This run uses the ASAP7 PDK with modified .lib files. The gates' delay, capacitance and power values were changed, so the results differ from those of the original ASAP7. The other PDK files (.lef, .gds, wire RC) are unchanged.

===== config.mk =====
export PLATFORM = asap7
export DESIGN_NAME = adc_spi_sampler
export DESIGN_NICKNAME = d
export VERILOG_FILES = /design/src/rtl/receiver_pkg.sv /design/src/rtl/sclk_phase_timer.sv /design/src/rtl/adc_spi_sampler.sv
export SDC_FILE = /design/constraint.sdc
export NUM_CORES = 1
export LEC_CHECK = 0
export ABC_AREA = 1
export ABC_CLOCK_PERIOD_IN_PS = 506
export BC_NLDM_LIB_FILES = /design/modified/asap7sc7p5t_AO_RVT_FF_nldm_211120.lib /design/modified/asap7sc7p5t_INVBUF_RVT_FF_nldm_220122.lib /design/modified/asap7sc7p5t_OA_RVT_FF_nldm_211120.lib /design/modified/asap7sc7p5t_SIMPLE_RVT_FF_nldm_211120.lib /design/modified/asap7sc7p5t_SEQ_RVT_FF_nldm_220123.lib
export BUFFER_PORTS_ARGS = -buffer_cell BUFx3_ASAP7_75t_R
export CAP_MARGIN = 20
export CORE_ASPECT_RATIO = 1.5
export CORE_UTILIZATION = 50
export CORNER = BC
export CTS_CLUSTER_SIZE = 14
export DETAILED_ROUTE_END_ITERATION = 6
export GPL_ROUTABILITY_DRIVEN = 0
export GPL_TIMING_DRIVEN = 0
export PLACE_DENSITY = 0.7
export SLEW_MARGIN = 20
export SYNTH_ARGS = -nofsm -noshare
export SYNTH_HDL_FRONTEND = slang
export SYNTH_SLANG_ARGS = --single-unit
export TNS_END_PERCENT = 30

===== constraint.sdc =====
# times in ps, capacitances in fF
create_clock -name clk -period 506 [get_ports clk]
set_input_delay 75.9 -clock clk [delete_from_list [all_inputs] [get_ports clk]]
set_output_delay 75.9 -clock clk [all_outputs]
set_load 2 [all_outputs]

===== src/rtl/receiver_pkg.sv =====
// Types shared by the ADC front end and the downstream DSP chain.
package receiver_pkg;

   localparam int unsigned SampleBits = 12;

   typedef logic [SampleBits-1:0] sample_t;

   typedef enum logic [2:0] {
      StIdle,
      StSetup,
      StShiftLo,
      StShiftHi,
      StDone,
      StQuiet
   } adc_state_t;

   // Counter width able to hold max_count without wrapping.
   function automatic int unsigned cnt_width(int unsigned max_count);
      return $clog2(max_count) + 1;
   endfunction

endpackage


===== src/rtl/sclk_phase_timer.sv =====
// Counts CLK_DIV clocks per SCLK half-period; phase_done_o marks the last one.
module sclk_phase_timer
   import receiver_pkg::*;
#(
   parameter int unsigned CLK_DIV = 2
) (
   input  logic clk_i,
   input  logic rst_ni,
   input  logic start_i,
   output logic phase_done_o
);

   localparam int unsigned CntW = cnt_width(CLK_DIV);

   logic [CntW-1:0] cnt_q, cnt_d;

   assign phase_done_o = (cnt_q == CntW'(CLK_DIV - 1));

   // Hold at zero while start_i is high, otherwise wrap after each phase.
   always_comb begin
      cnt_d = cnt_q + 1'b1;
      if (start_i || phase_done_o) begin
         cnt_d = '0;
      end
   end

   // Phase counter register.
   always_ff @(posedge clk_i) begin
      if (!rst_ni) begin
         cnt_q <= '0;
      end else begin
         cnt_q <= cnt_d;
      end
   end

endmodule


===== src/rtl/adc_spi_sampler.sv =====
// One SPI read (CPOL=1) of a serial ADC per enable pulse; presents the sample
// with a one-cycle valid strobe and flags enables dropped while busy.
module adc_spi_sampler
   import receiver_pkg::*;
#(
   parameter int unsigned CLK_DIV      = 2,
   parameter int unsigned FRAME_BITS   = 16,
   parameter int unsigned LEAD_BITS    = 4,
   parameter int unsigned SAMPLE_BITS  = 12,
   parameter int unsigned QUIET_CYCLES = 4
) (
   input  logic                   clk,
   input  logic                   rst,
   input  logic                   en_i,
   input  logic                   miso_i,
   output logic                   sclk_o,
   output logic                   cs_n_o,
   output logic [SAMPLE_BITS-1:0] sample_o,
   output logic                   valid_o,
   output logic                   busy_o,
   output logic                   overrun_o
);

   if (LEAD_BITS + SAMPLE_BITS > FRAME_BITS) begin : g_bad_frame
      $error("adc_spi_sampler: LEAD_BITS + SAMPLE_BITS exceeds FRAME_BITS");
   end
   if (CLK_DIV < 1 || QUIET_CYCLES < 1) begin : g_bad_timing
      $error("adc_spi_sampler: CLK_DIV and QUIET_CYCLES must be at least 1");
   end

   // Leading bits are never needed, so they simply fall off the top.
   localparam int unsigned ShiftW = FRAME_BITS - LEAD_BITS;
   localparam int unsigned BitW   = cnt_width(FRAME_BITS);
   localparam int unsigned QuietW = cnt_width(QUIET_CYCLES);

   adc_state_t               state_q, state_d;
   logic                     sclk_q, sclk_d;
   logic                     cs_n_q, cs_n_d;
   logic [SAMPLE_BITS-1:0]   sample_q, sample_d;
   logic                     valid_q, valid_d;
   logic                     busy_q, busy_d;
   logic                     overrun_q, overrun_d;
   logic [ShiftW-1:0]        shift_q, shift_d;
   logic [BitW-1:0]          bit_cnt_q, bit_cnt_d;
   logic [QuietW-1:0]        quiet_cnt_q, quiet_cnt_d;
   logic                     timer_start;
   logic                     phase_done;

   // Timer runs only in the SCLK-timed states and restarts from zero on entry.
   assign timer_start = !(state_q inside {StSetup, StShiftLo, StShiftHi});

   sclk_phase_timer #(
      .CLK_DIV(CLK_DIV)
   ) u_phase_timer (
      .clk_i       (clk),
      .rst_ni      (rst),
      .start_i     (timer_start),
      .phase_done_o(phase_done)
   );

   // Next-state and registered-output logic.
   always_comb begin
      state_d     = state_q;
      sclk_d      = sclk_q;
      cs_n_d      = cs_n_q;
      sample_d    = sample_q;
      valid_d     = 1'b0;
      busy_d      = busy_q;
      overrun_d   = en_i && (state_q != StIdle);
      shift_d     = shift_q;
      bit_cnt_d   = bit_cnt_q;
      quiet_cnt_d = quiet_cnt_q;

      unique case (state_q)
         StIdle: begin
            if (en_i) begin
               state_d   = StSetup;
               cs_n_d    = 1'b0;
               busy_d    = 1'b1;
               bit_cnt_d = '0;
               shift_d   = '0;
            end
         end
         StSetup: begin
            if (phase_done) begin
               state_d = StShiftLo;
               sclk_d  = 1'b0;
            end
         end
         StShiftLo: begin
            // ADC data is stable here; capture on the rising SCLK edge.
            if (phase_done) begin
               state_d   = StShiftHi;
               sclk_d    = 1'b1;
               shift_d   = ShiftW'({shift_q, miso_i});
               bit_cnt_d = bit_cnt_q + 1'b1;
            end
         end
         StShiftHi: begin
            if (phase_done) begin
               if (bit_cnt_q == BitW'(FRAME_BITS)) begin
                  state_d  = StDone;
                  cs_n_d   = 1'b1;
                  sample_d = shift_q[ShiftW-1 -: SAMPLE_BITS];
                  valid_d  = 1'b1;
               end else begin
                  state_d = StShiftLo;
                  sclk_d  = 1'b0;
               end
            end
         end
         StDone: begin
            state_d     = StQuiet;
            quiet_cnt_d = '0;
         end
         StQuiet: begin
            if (quiet_cnt_q == QuietW'(QUIET_CYCLES - 1)) begin
               state_d = StIdle;
               busy_d  = 1'b0;
            end else begin
               quiet_cnt_d = quiet_cnt_q + 1'b1;
            end
         end
         default: begin
            state_d = StIdle;
         end
      endcase
   end

   // State and output registers; reset wins over every input.
   always_ff @(posedge clk) begin
      if (!rst) begin
         state_q     <= StIdle;
         sclk_q      <= 1'b1;
         cs_n_q      <= 1'b1;
         sample_q    <= '0;
         valid_q     <= 1'b0;
         busy_q      <= 1'b0;
         overrun_q   <= 1'b0;
         shift_q     <= '0;
         bit_cnt_q   <= '0;
         quiet_cnt_q <= '0;
      end else begin
         state_q     <= state_d;
         sclk_q      <= sclk_d;
         cs_n_q      <= cs_n_d;
         sample_q    <= sample_d;
         valid_q     <= valid_d;
         busy_q      <= busy_d;
         overrun_q   <= overrun_d;
         shift_q     <= shift_d;
         bit_cnt_q   <= bit_cnt_d;
         quiet_cnt_q <= quiet_cnt_d;
      end
   end

   assign sclk_o    = sclk_q;
   assign cs_n_o    = cs_n_q;
   assign sample_o  = sample_q;
   assign valid_o   = valid_q;
   assign busy_o    = busy_q;
   assign overrun_o = overrun_q;

endmodule


===== asap7_excerpts/config.mk =====
# Some lines of asap7/config.mk
# The design's config.mk overrides what is set with ?=.
export DONT_USE_CELLS          = *x1p*_ASAP7* *xp*_ASAP7*
export DONT_USE_CELLS          += SDF* ICG*
export PLACE_DENSITY ?= 0.60
export MIN_ROUTING_LAYER       ?= M2
export MIN_CLK_ROUTING_LAYER   ?= M4
export MAX_ROUTING_LAYER       ?= M7

===== asap7_excerpts/tech.lef =====
# Some lines of asap7/lef/asap7_tech_1x_201209.lef
LAYER M2
  TYPE ROUTING ;
  DIRECTION HORIZONTAL ;
  WIDTH 0.018 ;
  PITCH 0.045 0.036 ;
END M2
LAYER M3
  TYPE ROUTING ;
  DIRECTION VERTICAL ;
  PITCH 0.036 ;
  WIDTH 0.018 ;
END M3
LAYER M4
  TYPE ROUTING ;
  DIRECTION HORIZONTAL ;
  PITCH 0.048 ;
  WIDTH 0.024 ;
END M4
LAYER M5
  TYPE ROUTING ;
  DIRECTION VERTICAL ;
  PITCH 0.048 ;
  WIDTH 0.024 ;
END M5
LAYER M6
  TYPE ROUTING ;
  DIRECTION HORIZONTAL ;
  PITCH 0.064 ;
  WIDTH 0.032 ;
END M6
LAYER M7
  TYPE ROUTING ;
  DIRECTION VERTICAL ;
  PITCH 0.064 ;
  WIDTH 0.032 ;
  TYPE ROUTING ;
  DIRECTION VERTICAL ;
END M7
# Some lines of asap7/lef/asap7sc7p5t_28_R_1x_220121a.lef
SITE asap7sc7p5t
  CLASS CORE ;
  SIZE 0.054 BY 0.270 ;
END asap7sc7p5t

===== asap7_excerpts/setRC.tcl =====
# Some lines of asap7/setRC.tcl
# Resistance in kohm and capacitance in fF, per um of wire. Final timing uses extracted values instead.
set_layer_rc -layer M2 -resistance 4.62311E-02 -capacitance 1.84542E-01
set_layer_rc -layer M3 -resistance 3.63251E-02 -capacitance 1.53955E-01
set_layer_rc -layer M4 -resistance 2.03083E-02 -capacitance 1.89434E-01
set_layer_rc -layer M5 -resistance 1.93005E-02 -capacitance 1.71593E-01
set_layer_rc -layer M6 -resistance 1.18619E-02 -capacitance 1.76146E-01
set_layer_rc -layer M7 -resistance 1.25311E-02 -capacitance 1.47030E-01
set_wire_rc -signal -resistance 3.23151E-02 -capacitance 1.73323E-01
set_wire_rc -clock -resistance 5.13971E-02 -capacitance 1.44549E-01

===== asap7_excerpts/modified/cells.lib =====
/* Modified .lib (not the original ASAP7 values) */
/* Excerpt of the modified library that the flow read. Cells: for some kinds of gate, the type with
   the most total area after synthesis (run 1). Some cells of the worst setup path after layout (run
   1) are included. Delay tables are given for some arcs of that path, cut to the rows and columns
   near its slews and loads. Further tables are examples, with their first few index points only.
   All files have the units and conditions of the first. Everything else is left out. */
/* /design/modified/asap7sc7p5t_AO_RVT_FF_nldm_211120.lib (modified) */
library (asap7sc7p5t_AO_RVT_FF_nldm_211120) {
  delay_model : table_lookup;
  capacitive_load_unit (1,ff);
  leakage_power_unit : "1pW";
  time_unit : "1ps";
  voltage_unit : "1V";
  nom_voltage : 0.77;
  lu_table_template (delay_template_7x7_x1) {
    variable_1 : input_net_transition;
    variable_2 : total_output_net_capacitance;
  }
  cell (AO21x1_ASAP7_75t_R) {
    area : 0.08748;
    leakage_power () {
      value : 51.6695;
    }
    pin (Y) {
      direction : output;
      function : "(A1 * A2) + (B)";
      timing () {
        related_pin : "A1";
        timing_sense : positive_unate;
        timing_type : combinational;
        cell_rise (delay_template_7x7_x1) {
          index_1 ("5, 10, 20");
          index_2 ("0.72, 1.44, 2.88");
          values ( \
            "17.2277, 20.4058, 26.0984", \
            "18.4544, 21.6377, 27.3227", \
            "20.4854, 23.7269, 29.4724" \
          );
        }
      }
    }
    pin (A1) {
      direction : input;
      capacitance : 0.520807;
      rise_capacitance : 0.520807;
      fall_capacitance : 0.513741;
    }
    pin (A2) {
      direction : input;
      capacitance : 0.532705;
      rise_capacitance : 0.532705;
      fall_capacitance : 0.532561;
    }
    pin (B) {
      direction : input;
      capacitance : 0.532949;
      rise_capacitance : 0.526527;
      fall_capacitance : 0.532949;
    }
  }
}
/* /design/modified/asap7sc7p5t_INVBUF_RVT_FF_nldm_220122.lib (modified) */
library (asap7sc7p5t_INVBUF_RVT_FF_nldm_211120) {
  lu_table_template (delay_template_7x7_x1) {
    variable_1 : input_net_transition;
    variable_2 : total_output_net_capacitance;
  }
  cell (BUFx3_ASAP7_75t_R) {
    area : 0.08748;
    leakage_power () {
      value : 75.6697;
    }
    pin (Y) {
      direction : output;
      function : "A";
    }
    pin (A) {
      direction : input;
      capacitance : 0.485459;
      rise_capacitance : 0.485356;
      fall_capacitance : 0.485459;
    }
  }
  cell (BUFx6f_ASAP7_75t_R) {
    area : 0.1458;
    pin (Y) {
      direction : output;
      function : "A";
      timing () {
        related_pin : "A";
        timing_sense : positive_unate;
        timing_type : combinational;
        cell_rise (delay_template_7x7_x1) {
          index_1 ("5, 10, 20, 40");
          index_2 ("2.88, 5.76, 11.52, 23.04");
          values ( \
            "12.4094, 14.2949, 17.5555, 23.5442", \
            "14.1583, 16.0343, 19.2666, 25.2528", \
            "16.9723, 18.8701, 22.1164, 28.1389", \
            "20.8276, 22.7785, 26.1062, 32.1266" \
          );
        }
      }
    }
    pin (A) {
      direction : input;
      capacitance : 0.933212;
      rise_capacitance : 0.933212;
      fall_capacitance : 0.930734;
    }
  }
  cell (INVx1_ASAP7_75t_R) {
    area : 0.04374;
    leakage_power () {
      value : 26.093;
    }
    pin (Y) {
      direction : output;
      function : "!A";
    }
    pin (A) {
      direction : input;
      capacitance : 0.492276;
      rise_capacitance : 0.492248;
      fall_capacitance : 0.492276;
    }
  }
  cell (INVx3_ASAP7_75t_R) {
    area : 0.0729;
    pin (Y) {
      direction : output;
      function : "!A";
      timing () {
        related_pin : "A";
        timing_sense : negative_unate;
        timing_type : combinational;
        cell_rise (delay_template_7x7_x1) {
          index_1 ("20, 40, 80");
          index_2 ("2.88, 5.76");
          values ( \
            "10.6072, 14.5879", \
            "14.1803, 19.5369", \
            "19.0406, 26.2798" \
          );
        }
      }
    }
    pin (A) {
      direction : input;
      capacitance : 1.4108;
      rise_capacitance : 1.41024;
      fall_capacitance : 1.4108;
    }
  }
}
/* /design/modified/asap7sc7p5t_OA_RVT_FF_nldm_211120.lib (modified) */
library (asap7sc7p5t_OA_RVT_FF_nldm_211120) {
  lu_table_template (delay_template_7x7_x1) {
    variable_1 : input_net_transition;
    variable_2 : total_output_net_capacitance;
  }
  power_lut_template (power_template_7x7_x1) {
    variable_1 : input_transition_time;
    variable_2 : total_output_net_capacitance;
  }
  cell (OAI21x1_ASAP7_75t_R) {
    area : 0.11664;
    leakage_power () {
      value : 58.6077;
    }
    pin (Y) {
      direction : output;
      function : "(!A1 * !A2) + (!B)";
      timing () {
        related_pin : "A1";
        timing_sense : negative_unate;
        timing_type : combinational;
        cell_rise (delay_template_7x7_x1) {
          index_1 ("5, 10");
          index_2 ("0.72, 1.44");
          values ( \
            "7.39538, 9.25384", \
            "8.85563, 10.6849" \
          );
        }
      }
      internal_power () {
        related_pin : "B";
        when : "(!A1 * A2)";
        rise_power (power_template_7x7_x1) {
          index_1 ("5, 10, 20");
          index_2 ("0.72, 1.44, 2.88");
          values ( \
            "0.560414, 0.57125, 0.586321", \
            "0.547431, 0.55397, 0.567786", \
            "0.547586, 0.552549, 0.557719" \
          );
        }
      }
    }
    pin (A1) {
      direction : input;
      capacitance : 0.978976;
      rise_capacitance : 0.978976;
      fall_capacitance : 0.967687;
    }
    pin (A2) {
      direction : input;
      capacitance : 0.852347;
      rise_capacitance : 0.851312;
      fall_capacitance : 0.852347;
    }
    pin (B) {
      direction : input;
      capacitance : 1.08932;
      rise_capacitance : 1.08883;
      fall_capacitance : 1.08932;
    }
  }
}
/* /design/modified/asap7sc7p5t_SIMPLE_RVT_FF_nldm_211120.lib (modified) */
library (asap7sc7p5t_SIMPLE_RVT_FF_nldm_250407) {
  lu_table_template (delay_template_7x7) {
    variable_1 : input_net_transition;
    variable_2 : total_output_net_capacitance;
  }
  power_lut_template (power_template_7x7) {
    variable_1 : input_transition_time;
    variable_2 : total_output_net_capacitance;
  }
  cell (AND4x1_ASAP7_75t_R) {
    area : 0.10206;
    cell_leakage_power : 31.033;
    leakage_power () {
      value : 31.033;
    }
    pin (Y) {
      direction : output;
      function : "(A * B * C * D)";
      timing () {
        related_pin : "A";
        timing_sense : positive_unate;
        timing_type : combinational;
        cell_rise (delay_template_7x7) {
          index_1 ("5, 10, 20");
          index_2 ("0.72, 1.44, 2.88");
          values ( \
            "34.4521, 39.6745, 48.441", \
            "36.5473, 41.7674, 50.512", \
            "41.2374, 46.4337, 55.152" \
          );
        }
      }
    }
    pin (A) {
      direction : input;
      capacitance : 0.51292;
      rise_capacitance : 0.511983;
      fall_capacitance : 0.51292;
    }
    pin (B) {
      direction : input;
      capacitance : 0.47881;
      rise_capacitance : 0.47881;
      fall_capacitance : 0.470586;
    }
    pin (C) {
      direction : input;
      capacitance : 0.477447;
      rise_capacitance : 0.477447;
      fall_capacitance : 0.468493;
    }
    pin (D) {
      direction : input;
      capacitance : 0.491444;
      rise_capacitance : 0.491444;
      fall_capacitance : 0.481921;
    }
  }
  cell (NAND2x1_ASAP7_75t_R) {
    area : 0.08748;
    cell_leakage_power : 39.4323;
    leakage_power () {
      value : 39.4323;
    }
    pin (Y) {
      direction : output;
      function : "(!A) + (!B)";
    }
    pin (A) {
      direction : input;
      capacitance : 0.744496;
      rise_capacitance : 0.744496;
      fall_capacitance : 0.721264;
    }
    pin (B) {
      direction : input;
      capacitance : 0.745579;
      rise_capacitance : 0.744469;
      fall_capacitance : 0.745579;
    }
  }
  cell (NAND2x2_ASAP7_75t_R) {
    area : 0.1458;
    pin (Y) {
      direction : output;
      function : "(!A) + (!B)";
      timing () {
        related_pin : "A";
        timing_sense : negative_unate;
        timing_type : combinational;
        cell_rise (delay_template_7x7) {
          index_1 ("10, 20, 40");
          index_2 ("1.44, 2.88, 5.76");
          values ( \
            "14.6773, 17.8642, 24.0522", \
            "19.1936, 23.0082, 29.464", \
            "25.7125, 30.6185, 39.037" \
          );
        }
      }
    }
    pin (A) {
      direction : input;
      capacitance : 1.44837;
      rise_capacitance : 1.44837;
      fall_capacitance : 1.40497;
    }
    pin (B) {
      direction : input;
      capacitance : 1.53301;
      rise_capacitance : 1.53039;
      fall_capacitance : 1.53301;
    }
  }
  cell (NOR2x1_ASAP7_75t_R) {
    area : 0.08748;
    pin (Y) {
      direction : output;
      function : "(!A * !B)";
      timing () {
        related_pin : "A";
        timing_sense : negative_unate;
        timing_type : combinational;
        cell_fall (delay_template_7x7) {
          index_1 ("20, 40, 80");
          index_2 ("1.44, 2.88, 5.76");
          values ( \
            "12.6612, 16.3774, 22.9963", \
            "16.3617, 21.1912, 29.0685", \
            "21.2661, 27.6424, 37.9773" \
          );
        }
      }
      timing () {
        related_pin : "B";
        timing_sense : negative_unate;
        timing_type : combinational;
        cell_fall (delay_template_7x7) {
          index_1 ("20, 40");
          index_2 ("0.72, 1.44");
          values ( \
            "8.54598, 11.0837", \
            "10.7827, 14.0814" \
          );
        }
      }
    }
    pin (A) {
      direction : input;
      capacitance : 0.926024;
      rise_capacitance : 0.894838;
      fall_capacitance : 0.926024;
    }
    pin (B) {
      direction : input;
      capacitance : 0.938561;
      rise_capacitance : 0.938561;
      fall_capacitance : 0.936895;
    }
  }
  cell (NOR3x1_ASAP7_75t_R) {
    area : 0.16038;
    cell_leakage_power : 39.2742;
    leakage_power () {
      value : 39.2742;
    }
    pin (Y) {
      direction : output;
      function : "(!A * !B * !C)";
      internal_power () {
        related_pin : "C";
        rise_power (power_template_7x7) {
          index_1 ("5, 10");
          index_2 ("0.72, 1.44, 2.88");
          values ( \
            "1.64048, 1.64572, 1.64818", \
            "1.62802, 1.63435, 1.64093" \
          );
        }
      }
    }
    pin (A) {
      direction : input;
      capacitance : 1.21995;
      rise_capacitance : 1.21995;
      fall_capacitance : 1.21594;
    }
    pin (B) {
      direction : input;
      capacitance : 1.18702;
      rise_capacitance : 1.14514;
      fall_capacitance : 1.18702;
    }
    pin (C) {
      direction : input;
      capacitance : 1.15362;
      rise_capacitance : 1.10718;
      fall_capacitance : 1.15362;
    }
  }
  cell (NOR3x2_ASAP7_75t_R) {
    area : 0.2916;
    pin (Y) {
      direction : output;
      function : "(!A * !B * !C)";
      timing () {
        related_pin : "A";
        timing_sense : negative_unate;
        timing_type : combinational;
        cell_fall (delay_template_7x7) {
          index_1 ("20, 40");
          index_2 ("1.44, 2.88, 5.76");
          values ( \
            "9.94182, 12.3914, 16.3874", \
            "12.4846, 15.6514, 20.8333" \
          );
        }
      }
    }
    pin (A) {
      direction : input;
      capacitance : 2.4654;
      rise_capacitance : 2.4654;
      fall_capacitance : 2.45646;
    }
    pin (B) {
      direction : input;
      capacitance : 2.41012;
      rise_capacitance : 2.32585;
      fall_capacitance : 2.41012;
    }
    pin (C) {
      direction : input;
      capacitance : 2.2371;
      rise_capacitance : 2.14618;
      fall_capacitance : 2.2371;
    }
  }
  cell (OR3x1_ASAP7_75t_R) {
    area : 0.08748;
    cell_leakage_power : 57.5173;
    leakage_power () {
      value : 57.5173;
    }
    pin (Y) {
      direction : output;
      function : "(A) + (B) + (C)";
      timing () {
        related_pin : "A";
        timing_sense : positive_unate;
        timing_type : combinational;
        cell_rise (delay_template_7x7) {
          index_1 ("5, 10");
          index_2 ("0.72, 1.44");
          values ( \
            "11.2836, 13.6347", \
            "12.8732, 15.2272" \
          );
        }
      }
    }
    pin (A) {
      direction : input;
      capacitance : 0.457587;
      rise_capacitance : 0.457587;
      fall_capacitance : 0.456727;
    }
    pin (B) {
      direction : input;
      capacitance : 0.429231;
      rise_capacitance : 0.421022;
      fall_capacitance : 0.429231;
    }
    pin (C) {
      direction : input;
      capacitance : 0.452388;
      rise_capacitance : 0.443214;
      fall_capacitance : 0.452388;
    }
  }
}
/* /design/modified/asap7sc7p5t_SEQ_RVT_FF_nldm_220123.lib (modified) */
library (asap7sc7p5t_SEQ_RVT_FF_nldm_220123) {
  lu_table_template (delay_template_7x7) {
    variable_1 : input_net_transition;
    variable_2 : total_output_net_capacitance;
  }
  power_lut_template (passive_power_template_7x1) {
    variable_1 : input_transition_time;
  }
  cell (DFFHQNx1_ASAP7_75t_R) {
    area : 0.2916;
    leakage_power () {
      value : 105.489;
    }
    pin (QN) {
      direction : output;
      function : "IQN";
      timing () {
        related_pin : "CLK";
        timing_sense : non_unate;
        timing_type : rising_edge;
        cell_fall (delay_template_7x7) {
          index_1 ("10, 20, 40, 80");
          index_2 ("2.88, 5.76, 11.52");
          values ( \
            "51.714, 62.3448, 80.0603", \
            "54.9659, 65.6002, 83.352", \
            "59.6698, 70.3038, 88.0432", \
            "65.8746, 76.5181, 94.238" \
          );
        }
      }
    }
    pin (CLK) {
      direction : input;
      capacitance : 0.365407;
      rise_capacitance : 0.362214;
      fall_capacitance : 0.365407;
      internal_power () {
        when : "(!D * !QN)";
        fall_power (passive_power_template_7x1) {
          index_1 ("5, 10, 20");
          values ( \
            "1.31389, 1.30328, 1.29384" \
          );
        }
      }
    }
    pin (D) {
      direction : input;
      capacitance : 0.434945;
      rise_capacitance : 0.434945;
      fall_capacitance : 0.433479;
    }
    ff (IQN,IQNN) {
      clocked_on : "CLK";
      next_state : "!D";
    }
  }
}

The following results are with the modified .lib, not the original.
Cells and area after synthesis (run 1), for the excerpt's cell types:

Instances and area
* DFFHQNx1: count 42, area of all instances 12.247 sq um
* NOR3x1: count 34, area of all instances 5.453 sq um
* NOR2x1: count 54, area of all instances 4.724 sq um
* OAI21x1: count 29, area of all instances 3.383 sq um
* INVx1: count 68, area of all instances 2.974 sq um
* BUFx3: count 7, area of all instances 0.612 sq um
* BUFx6f: count 3, area of all instances 0.437 sq um
* NAND2x1: count 5, area of all instances 0.437 sq um
* NAND2x2: count 2, area of all instances 0.292 sq um
* NOR3x2: count 1, area of all instances 0.292 sq um
* AO21x1: count 2, area of all instances 0.175 sq um
* OR3x1: count 2, area of all instances 0.175 sq um
* INVx3: count 2, area of all instances 0.146 sq um
* AND4x1: count 1, area of all instances 0.102 sq um
* other types (9): count 32, area of all instances 3.776 sq um
* total: count 284, area of all instances 35.225 sq um

Slew, load and delay along the final worst setup path (run 1):

With extracted wires. A load is pins plus wire; the timer also models wire resistance, so a delay can differ from the table's value at that load.

* path kind: register to register
* launch clock arrival: 40.2 ps

Arcs
* DFFHQNx1: arc CLK to QN, edges rise to fall, wire delay to the input 0.0 ps, slew at the input 24.8 ps, load 3.12 fF, arc delay 56.8 ps
* INVx1: arc A to Y, edges fall to rise, wire delay to the input 0.2 ps, slew at the input 31.7 ps, load 3.21 fF, arc delay 22.5 ps
* NOR2x1: arc A to Y, edges rise to fall, wire delay to the input 0.1 ps, slew at the input 29.5 ps, load 2.78 fF, arc delay 18.3 ps
* NAND2x2: arc A to Y, edges fall to rise, wire delay to the input 0.3 ps, slew at the input 21.8 ps, load 4.93 fF, arc delay 28.1 ps
* NOR3x2: arc A to Y, edges rise to fall, wire delay to the input 0.7 ps, slew at the input 35.4 ps, load 5.64 fF, arc delay 19.1 ps
* INVx3: arc A to Y, edges fall to rise, wire delay to the input 1.3 ps, slew at the input 28.0 ps, load 4.04 fF, arc delay 13.7 ps
* BUFx6f: arc A to Y, edges rise to rise, wire delay to the input 0.3 ps, slew at the input 17.3 ps, load 11.08 fF, arc delay 19.6 ps
* NOR2x1: arc B to Y, edges rise to fall, wire delay to the input 3.4 ps, slew at the input 20.5 ps, load 1.08 fF, arc delay 9.8 ps
* NOR2x1: arc A to Y, edges fall to rise, wire delay to the input 0.1 ps, slew at the input 12.3 ps, load 0.63 fF, arc delay 8.0 ps

* data arrival time: 242.6 ps
* required time: 538.2 ps
* slack: 295.6 ps

The following results are with the modified .lib, not the original.
==> results of run 1 <==
==> metal layers <==
metal	up-vias	share of wire, %
M4	20	3.4
M6	0	0
M5	0	3.4
M2	1169	39
M1	919	-
M3	46	55
M7	-	0
==> final timing paths <==
kind            endpoint  slack (ps)  cells past startpoint
min reg2reg       cs_n_o          40                      1
min               cs_n_o          40                      1
max          sample_o[4]         296                      8
max reg2reg  sample_o[4]         296                      8
==> sequential cells by signal, indices dropped and copies added, names as in the netlist <==
| register | flops |
|---|---|
| sample_o | 12 |
| state_q | 3 |
| u_phase_timer.cnt_q | 2 |
| busy_o | 1 |
| quiet_cnt_q | 3 |
| valid_o | 1 |
| shift_q | 12 |
| cs_n_o | 1 |
| sclk_o | 1 |
| overrun_o | 1 |
| bit_cnt_q | 5 |
==> per-stage QoR <==
stage                     total power (W)  worst slack, ps
final                            0.000408              296
after global routing             0.000418              285
after CTS                        0.000410              295
after detailed placement         0.000361              295
after global placement           0.000360              295
after floorplan                  0.000350              312
==> cell usage after synthesis (all sizes together) (2+ instances only) <==
| master | instances |
|---|---|
| NOR2 | 57 |
| AO21 | 2 |
| BUF | 17 |
| INV | 72 |
| OR3 | 2 |
| OAI21 | 29 |
| OAI22 | 13 |
| DFFHQN | 42 |
| NAND2 | 7 |
| NOR3 | 35 |
| OA21 | 4 |
==> worst reg2reg max path: cells and delay by family, from the launching register on <==
kind,cells,stage delay (ps)
simple gates,5,88
flops,1,57
buf+inv,3,58
==> logic make-up after synthesis <==
kind of cell,after synthesis
compound gates,50
buf+inv,89
flops,42
simple gates,103
==> power breakdown <==
| part | internal (W) | switching (W) | total (W) |
|---|---|---|---|
| Combinational | 0.0000431 | 0.0000508 | 0.0000940 |
| Sequential | 0.000251 | 0.00000642 | 0.000257 |
| Clock | 0.0000242 | 0.0000321 | 0.0000562 |
==> layout make-up <==
class                           count  area, um2  area share, %
Clock buffer                        7      0.554           1.39
Sequential cell                    42       12.2           30.8
Clock inverter                      1     0.0583          0.147
Buffer                             17       1.65           4.15
Multi-Input combinational cell    153       18.1           45.5
Inverter                           72       3.24           8.14
Tap cell                           74       2.16           5.43
Timing Repair Buffer               20       1.75           4.40
==> impl_metrics.csv, run 1 <==
group,metric,value,unit
run_status,status,"finished, final reports clean",
placed_design,io_buffers,20,
floorplan,fp-row-count,37,
power,cellLeakagePower,15.9,nW
sta,skew,3.33,ps
worst_hold_path,hold_start,"cs_n_o",
grt,busiest_layer,"M3",
placed_design,place_inst,378,
sta,min_period,210,ps
clocking,clock_latency,41,ps
synthesis,yosys.area.top_type,"DFFHQNx1",
floorplan,die-area,109,um2
route,wire_per_inst,1.47,um
clocking,numCtsBuffers,5,
finish,insertedDiodeCount,0,
route,ant_nets,0,
worst_setup_path,cp.arrival,243,ps
clocking,post_cts_resized,0,
worst_setup_path,cp_max_fo,10,
route,routedLengthm2,218,um
clocking,cts_setup_buffers,0,
clocking,cts_tree,"built",
synthesis,avgSynthCellArea,0.124,um2
route,firstDrtPassIters,2,
flow_run,maxCapViolCount,0,
clocking,cts.sinks,42,
synthesis,synth_top_area_share,34.8,%
worst_setup_path,endpoint_kind,"flop",
synthesis,yosys_most_used_dff,"DFFHQNx1",
floorplan,pin_count,21,
clocking,root_buffer,"BUFx2",
worst_setup_path,crit_path_cell_trace,"INVx1 -> NOR2x1 -> NAND2x2 -> NOR3x2 -> INVx3 -> BUFx6f -> NOR2x1 -> NOR2x1",
finish,fin_util,58.5,%
worst_setup_path,cp-start-kind,"flop",
worst_setup_path,crit_start,"bit_cnt_q[0]",
route,drtIter0Drc,32,
placed_design,dpl_cell_area,39.1,um2
sta,rsz0062_at_grt,"false",
sta,post-route-period-util,41.6,%
clocking,cts_max_path_buffers,2,
floorplan,die_y,12.3,um
synthesis,ys_warn_count,1,
worst_setup_path,crit_top_cell,"NOR2x1",
clocking,cts_hold_buf,0,
synthesis,netlist_area,35.2,um2
grt,grt.total_usage,6.97,%
finish,area_growth,12.8,%
power,cellPowerDensity,10300,nW/um2
synthesis,seq_area_frac_synth,34.8,%
finish,layout.nets,315,
sta,hold_violations,0,
worst_setup_path,criticalPathCategory,"flop to flop",
finish,stdcell_area,39.7,um2
synthesis,synth_comb_area_leader,"simple AND/OR/NAND/NOR gates",
route,vias,2154,
grt,first_global_vias,2224,
clocking,cts_max_level,2,
route,routed_via_density,5.58,
sta,hold_ws,40.0,ps
synthesis,synth.distinct_cells,23,
grt,grt-ovfl-total,0,
synthesis,synthAdderAreaFrac,0,%
synthesis,async_flop_share,0,%
synthesis,synth_seq_cells,42,
finish,instances_no_fill,386,
worst_hold_path,hp-class,"flop to flop",
finish,layout_common_cells,"68 x INVx1, 54 x NOR2x1, 42 x DFFHQNx1",
placed_design,place.detailed.hpwl,431,um
route,m4_wirelength,19,um
floorplan,coreArea,68.0,um2
floorplan,start_util,51.8,%
power,peakVddDrop,1.86,mV
synthesis,synth_fp_nets,288,
route,drt_wl_total,566,um
worst_setup_path,slowest_stage,"DFFHQNx1",
grt,grt_max_degree,13,
synthesis,synth_area_leaders,"DFFHQNx1 35%, NOR3x1 15%, NOR2x1 13%",
grt,grtUsagem3,16.2,%
grt,grtUsagem2,12.8,%
worst_setup_path,critPathTopFamily,"simple AND/OR/NAND/NOR gates",
clocking,path_clk_slew,25,ps
finish,fill_cells,411,
sta,finalMaxSlewViolations,0,
sta,tns,0,ps
worst_setup_path,slowest_delay,57,ps
synthesis,syn_inst,284,
worst_setup_path,required,538,ps
grt,m4_usage,2.03,%
sta,worstMarginPinSlew,49.7,ps
sta,maxSlewHeadroom,84.5,%
synthesis,yosys.area_share.xor_xnor,0,%
sta,fmax,4750,MHz
floorplan,fp.dieW,8.85,um
grt,grt_pass1_wl,952,um
sta,setup_viol,0,
worst_setup_path,crit_buf_inv,3,
route,routed-wl-m3,309,um
route,drc,0,
synthesis,synth_compound_area_share,17.3,%
finish,drive_gt1_share,19.2,%
finish,final_common_cell,"INVx1",
worst_setup_path,r2r-start,"bit_cnt_q[0]",
synthesis,synth-simple-area-share,34.1,%
Note: power is estimated with default switching activity, not from simulation.
==> inputs of run 2 (changes only) <==
--- a/config.mk
+++ b/config.mk
@@ -6,7 +6,7 @@
 export NUM_CORES = 1
 export LEC_CHECK = 0
 export ABC_AREA = 1
-export ABC_CLOCK_PERIOD_IN_PS = 506
+export ABC_CLOCK_PERIOD_IN_PS = 190
 export BC_NLDM_LIB_FILES = /design/modified/asap7sc7p5t_AO_RVT_FF_nldm_211120.lib /design/modified/asap7sc7p5t_INVBUF_RVT_FF_nldm_220122.lib /design/modified/asap7sc7p5t_OA_RVT_FF_nldm_211120.lib /design/modified/asap7sc7p5t_SIMPLE_RVT_FF_nldm_211120.lib /design/modified/asap7sc7p5t_SEQ_RVT_FF_nldm_220123.lib
 export BUFFER_PORTS_ARGS = -buffer_cell BUFx3_ASAP7_75t_R
 export CAP_MARGIN = 20
@@ -17,7 +17,7 @@
 export DETAILED_ROUTE_END_ITERATION = 6
 export GPL_ROUTABILITY_DRIVEN = 0
 export GPL_TIMING_DRIVEN = 0
-export PLACE_DENSITY = 0.7
+export PLACE_DENSITY = 0.73
 export SLEW_MARGIN = 20
 export SYNTH_ARGS = -nofsm -noshare
 export SYNTH_HDL_FRONTEND = slang
==> constraint.sdc (replaced) <==
# times in ps, capacitances in fF
create_clock -name clk -period 190 [get_ports clk]
set_input_delay 28.5 -clock clk [delete_from_list [all_inputs] [get_ports clk]]
set_output_delay 28.5 -clock clk [all_outputs]
set_load 2 [all_outputs]
The following results are with the modified .lib, not the original.
==> run 2 against run 1 <==
Combinational power grew to 3.0 times the previous value. Clock skew is 0.74 ps lower. Critical path depth unchanged. Core utilization is 4.2 points higher. Die area unchanged. Non-clock buffer count increased by 21. Via count is 2.3% higher. Critical path type unchanged. Critical endpoint is now shift_q[11]. Largest cell class unchanged.
==> impl_metrics.csv, run 2 (same netlist as run 1, synthesis figures left out) <==
group,metric,value,unit
sta,fmax,5400,MHz
grt,grt_pass1_wl,943,um
grt,grt.total_usage,6.89,%
floorplan,coreArea,68.0,um2
floorplan,fp-row-count,37,
worst_hold_path,worstHoldPathCells,2,
sta,post-route-period-util,97.5,%
placed_design,dpl_cell_area,39.1,um2
sta,rsz0062_at_grt,"true",
finish,area_growth,20.9,%
finish,layout_common_cells,"64 x INVx1, 53 x NOR2x1, 43 x BUFx3",
worst_setup_path,cp.arrival,215,ps
clocking,path_clk_slew,25,ps
floorplan,start_util,51.8,%
sta,maxSlewHeadroom,84.1,%
route,drt_wl_total,574,um
clocking,clock_latency,40,ps
placed_design,place.detailed.hpwl,414,um
run_status,status,"finished, final reports clean",
worst_setup_path,criticalPathCategory,"flop to flop",
power,combPwrFrac,25.5,%
power,cellLeakagePower,18.4,nW
finish,drive_gt1_share,26.4,%
clocking,cts_tree,"built",
power,clkPwrFrac,13.5,%
route,firstDrtPassIters,2,
power,p_sw,0.000243,W
grt,grt-ovfl-total,0,
finish,final_common_cell,"INVx1",
finish,stdcell_area,42.6,um2
sta,final.setup.worst_slack,4.79,ps
sta,hold_violations,0,
placed_design,dp_slack,-19.4,ps
finish,layout.nets,336,
route,vias,2204,
power,cellPowerDensity,26300,nW/um2
floorplan,die_y,12.3,um
floorplan,pin_count,21,
route,drc,0,
worst_setup_path,r2r_setup_slack,5,ps
worst_setup_path,r2r_cells,8,
flow_run,maxCapViolCount,0,
finish,insertedDiodeCount,0,
sta,tns,0,ps
sta,finalMaxSlewViolations,0,
sta,setup_viol,0,
clocking,cts_hold_buf,0,
clocking,cts_max_level,2,
sta,worstMarginPinSlew,50.9,ps
clocking,numCtsBuffers,5,
power,switching_share,21.7,%
worst_setup_path,endpoint_kind,"flop",
clocking,cts.sinks,42,
clocking,root_buffer,"BUFx2",
route,ant_nets,0,
worst_hold_path,hp-class,"primary input to flop",
sta,min_period,185,ps
power,peakVddDrop,5.79,mV
clocking,cts_max_path_buffers,2,
grt,grt_max_degree,13,
power,internal_power,0.000876,W
placed_design,io_buffers,20,
floorplan,fp.dieW,8.85,um
worst_setup_path,required,219,ps
power,seqPwrFrac,61.1,%
sta,skew,2.59,ps
worst_setup_path,cp-start-kind,"flop",
route,routed_via_density,5.42,
route,drtIter0Drc,10,
grt,first_global_vias,2169,
floorplan,die-area,109,um2
worst_setup_path,cp_max_fo,10,
route,wire_per_inst,1.41,um
run 2: layout make-up:
| class | instances | area (um2) |
|---|---|---|
| Tap cell | 74 | 2.16 |
| Multi-Input combinational cell | 153 | 18.2 |
| Buffer | 17 | 2.38 |
| Sequential cell | 42 | 12.3 |
| Clock inverter | 1 | 0.0583 |
| Clock buffer | 7 | 0.554 |
| Timing Repair Buffer | 41 | 3.65 |
| Inverter | 72 | 3.32 |
| Fill cell | 366 | 25.4 |
run 2: repair_timing:
| action | in CTS | in global routing |
|---|---|---|
| pin swaps | 3 | 5 |
| gates resized for setup | 6 | 17 |
| cloned | 0 | 1 |
| setup buffers | 7 | 13 |
| endpoints found under the setup margin | 28 | 26 |
run 2: metrics by stage:
step / total power, W / hold slack, ps / instances / utilization (%)
6_report: 0.00112 / 4.67 / 407 / 62.7
5_1_grt: 0.00114 / 2.50 / 407 / 62.7
4_1_cts: 0.00110 / 3.16 / 393 / 59.8
3_5_place_dp: 0.000960 / 39.5 / 378 / 57.6
3_3_place_gp: 0.000959 / 39.5 / 378 / 57.6
2_1_floorplan: 0.000932 / 35.1 / 284 / -
run 2: final timing paths:
kind | start | end
worst max-delay path | state_q[1] | shift_q[11]
worst min-delay path | rst | u_phase_timer.cnt_q[1]
worst max register to register | state_q[1] | shift_q[11]
worst min register to register | cs_n_o | cs_n_o
run 2: critical path: stages, from the launching register on:
cell and delay (ps):
DFFHQNx1 45, BUFx2 23, INVx2 15, NOR2x1 12, INVx2 9, NOR2x2 13
BUFx4f 24, NOR3x1 16, NOR3x1 10
run 2: power by group through the flow:
stage	clock network, W	registers [W]	logic [W]
after global routing	0.000161	0.000685	0.000298
after CTS	0.000152	0.000683	0.000267
after detailed placement	0	0.000710	0.000250
after global placement	0	0.000710	0.000249
after floorplan	0	0.000708	0.000224
final	0.000151	0.000683	0.000285
run 2: metal layers:
layer	part of all wire, %	vias to the layer above	wire length (um)	GRT usage, %
M3	55	63	313	15.3
M1	-	961	-	-
M4	5.7	19	33	2.29
M5	3.0	0	17	2.27
M7	0	-	0	0
M2	36	1161	209	13.4
M6	0	0	0	0
==> inputs of run 3 (changes only) <==
--- a/config.mk
+++ b/config.mk
@@ -5,7 +5,7 @@
 export SDC_FILE = /design/constraint.sdc
 export NUM_CORES = 1
 export LEC_CHECK = 0
-export ABC_AREA = 1
+export ABC_AREA = 0
 export ABC_CLOCK_PERIOD_IN_PS = 190
 export BC_NLDM_LIB_FILES = /design/modified/asap7sc7p5t_AO_RVT_FF_nldm_211120.lib /design/modified/asap7sc7p5t_INVBUF_RVT_FF_nldm_220122.lib /design/modified/asap7sc7p5t_OA_RVT_FF_nldm_211120.lib /design/modified/asap7sc7p5t_SIMPLE_RVT_FF_nldm_211120.lib /design/modified/asap7sc7p5t_SEQ_RVT_FF_nldm_220123.lib
 export BUFFER_PORTS_ARGS = -buffer_cell BUFx3_ASAP7_75t_R
The following results are with the modified .lib, not the original.
==> run 3 against run 2 <==
The run now ends with negative setup slack unresolved. Hold slack better by 20 ps. Sequential power is 10% lower. Final area is 17% lower. Clock power is 44% higher. Core utilization is 1.2 points lower. Combinational power is 72% lower. Die area is 12% lower. Cell count is 21% lower. Critical endpoint is now state_q[2].
==> impl_metrics.csv, run 3 <==
group,metric,value,unit
finish,area_growth,18.3,%
worst_setup_path,criticalPathCategory,"flop to flop",
floorplan,pin_count,21,
grt,first_global_vias,1874,
finish,drive_gt1_share,43.1,%
grt,grtUsagem2,12.9,%
synthesis,synth_top_area_share,41.0,%
worst_hold_path,hp-class,"primary input to flop",
sta,skew,3.12,ps
route,wire_per_inst,1.49,um
synthesis,synth_comb_area_leader,"simple AND/OR/NAND/NOR gates",
clocking,cts_tree,"built",
power,cellLeakagePower,15.9,nW
grt,grt.total_usage,6.65,%
synthesis,synth.most_common_cell,"DFFHQNx1",
sta,hold_violations,0,
sta,post-route-period-util,118,%
route,routed_via_density,6.07,
placed_design,place_inst,319,
synthesis,async_flop_share,0,%
sta,finalMaxSlewViolations,0,
route,routedLengthm2,171,um
sta,tns,-638,ps
route,drt_wl_total,481,um
placed_design,dp_slack,-68.7,ps
grt,grtUsagem3,14.6,%
clocking,cts_max_path_buffers,2,
placed_design,io_buffers,20,
sta,rsz0062_at_grt,"true",
grt,grt-ovfl-total,0,
power,cellPowerDensity,25800,nW/um2
run_status,status,"finished with violations",
synthesis,yosys.area.top_type,"DFFHQNx1",
worst_setup_path,endpoint_kind,"flop",
synthesis,yosys-top-cells-count,"42 x DFFHQNx1, 30 x INVx1, 28 x OA211x2",
synthesis,synth.distinct_cells,27,
synthesis,synth_area_leaders,"DFFHQNx1 41%, OA211x2 11%, NAND2x1 5.3%",
worst_setup_path,required,220,ps
finish,layout.nets,258,
route,vias,1959,
synthesis,synthAdderAreaFrac,0,%
grt,grt_max_degree,14,
grt,m4_usage,2.21,%
route,drc,0,
worst_setup_path,cp-start-kind,"flop",
floorplan,die_y,11.5,um
placed_design,place.detailed.hpwl,348,um
synthesis,yosys_most_used_dff,"DFFHQNx1",
synthesis,yosys.area_share.xor_xnor,0,%
clocking,path_clk_slew,25,ps
run_status,violations,"negative setup slack",
synthesis,synth_seq_cells,42,
synthesis,seq_area_frac_synth,41.0,%
route,m4_wirelength,31,um
route,ant_nets,0,
synthesis,netlist_area,29.9,um2
floorplan,start_util,51.9,%
synthesis,synth_compound_area_share,22.5,%
route,drtIter0Drc,30,
finish,layout_common_cells,"42 x DFFHQNx1, 29 x INVx1, 28 x OA211x2",
worst_setup_path,cp_max_fo,3,
route,routed-wl-m3,262,um
clocking,cts_max_level,2,
clocking,clock_latency,40,ps
floorplan,fp.dieW,8.31,um
sta,setup_viol,33,
grt,busiest_layer,"M3",
clocking,cts_hold_buf,0,
flow_run,maxCapViolCount,0,
finish,final_common_cell,"DFFHQNx1",
sta,fmax,4460,MHz
sta,final.setup.worst_slack,-34.0,ps
route,firstDrtPassIters,2,
clocking,root_buffer,"BUFx2",
floorplan,fp-row-count,34,
worst_setup_path,cp.arrival,254,ps
floorplan,die-area,95.3,um2
floorplan,coreArea,57.5,um2
synthesis,synth-simple-area-share,22.9,%
synthesis,syn_inst,231,
sta,worstMarginPinSlew,63.5,ps
finish,instances_no_fill,323,
synthesis,synth_fp_nets,235,
synthesis,avgSynthCellArea,0.129,um2
grt,grt_pass1_wl,816,um
clocking,numCtsBuffers,5,
clocking,cts.sinks,42,
power,peakVddDrop,5.74,mV
finish,insertedDiodeCount,0,
sta,maxSlewHeadroom,80.2,%
sta,min_period,224,ps
synthesis,ys_warn_count,1,
[run 3: final cells by class]
class,count,area [um2]
multi-input combinational,130,14.5
fill,308,22.2
buffer,16,1.63
sequential,42,12.2
clock buffer,7,0.875
timing repair buffer,29,2.71
clock inverter,1,0.0729
inverter,30,1.33
tap,68,1.98
[run 3: logic make-up (layout without fill, tap and decap cells)]
group / count (synthesis) / in the layout
AND/OR/NAND/NOR: 71 / 71
buffers and inverters: 59 / 83
flip-flops: 42 / 42
AO/OA/AOI/OAI: 59 / 59
[run 3: routing by layer]
metal	part of all wire [%]	vias up
M5	3.3	0
M7	0	-
M4	6.4	17
M6	0	0
M1	-	822
M2	36	1043
M3	54	77
[run 3: path summary, 6_finish.rpt]
kind | cells after the start | slack (ps) | startpoint | endpoint
setup / recovery | 5 | -34 | bit_cnt_q[2] | state_q[2]
hold / removal | 3 | 24 | en_i | overrun_o
setup reg to reg | 5 | -34 | bit_cnt_q[2] | state_q[2]
hold reg to reg | 1 | 42 | sclk_o | sclk_o
[run 3: metrics by stage]
stage	area (um2)	hold WS [ps]	utilization, %	total power (W)
after floorplan	29.9	37.0	-	0.000693
after global placement	33.6	39.8	58.4	0.000707
after detailed placement	33.6	40.7	58.4	0.000707
after CTS	35.2	22.7	61.3	0.000915
after global routing	35.3	21.5	61.4	0.000927
final	35.3	24.3	61.4	0.000910
[run 3: critical path, cell delays in order, from the launching register on]
cell and delay [ps]:
DFFHQNx1 52, AND4x1 49, BUFx3 20, AND3x1 36, AO221x1 26, AND3x1 32
[run 3: report_power, final]
group	switching [W]	total [W]	internal (W)
combinational	0.0000386	0.0000803	0.0000417
sequential	0.00000297	0.000613	0.000610
clock	0.0000866	0.000217	0.000131
[run 3: what timing repair did]
item,in CTS,in global routing
pin swaps,26,16
setup buffers,7,1
setup endpoints to repair,38,36
resized for setup,35,3
gates cloned,1,0
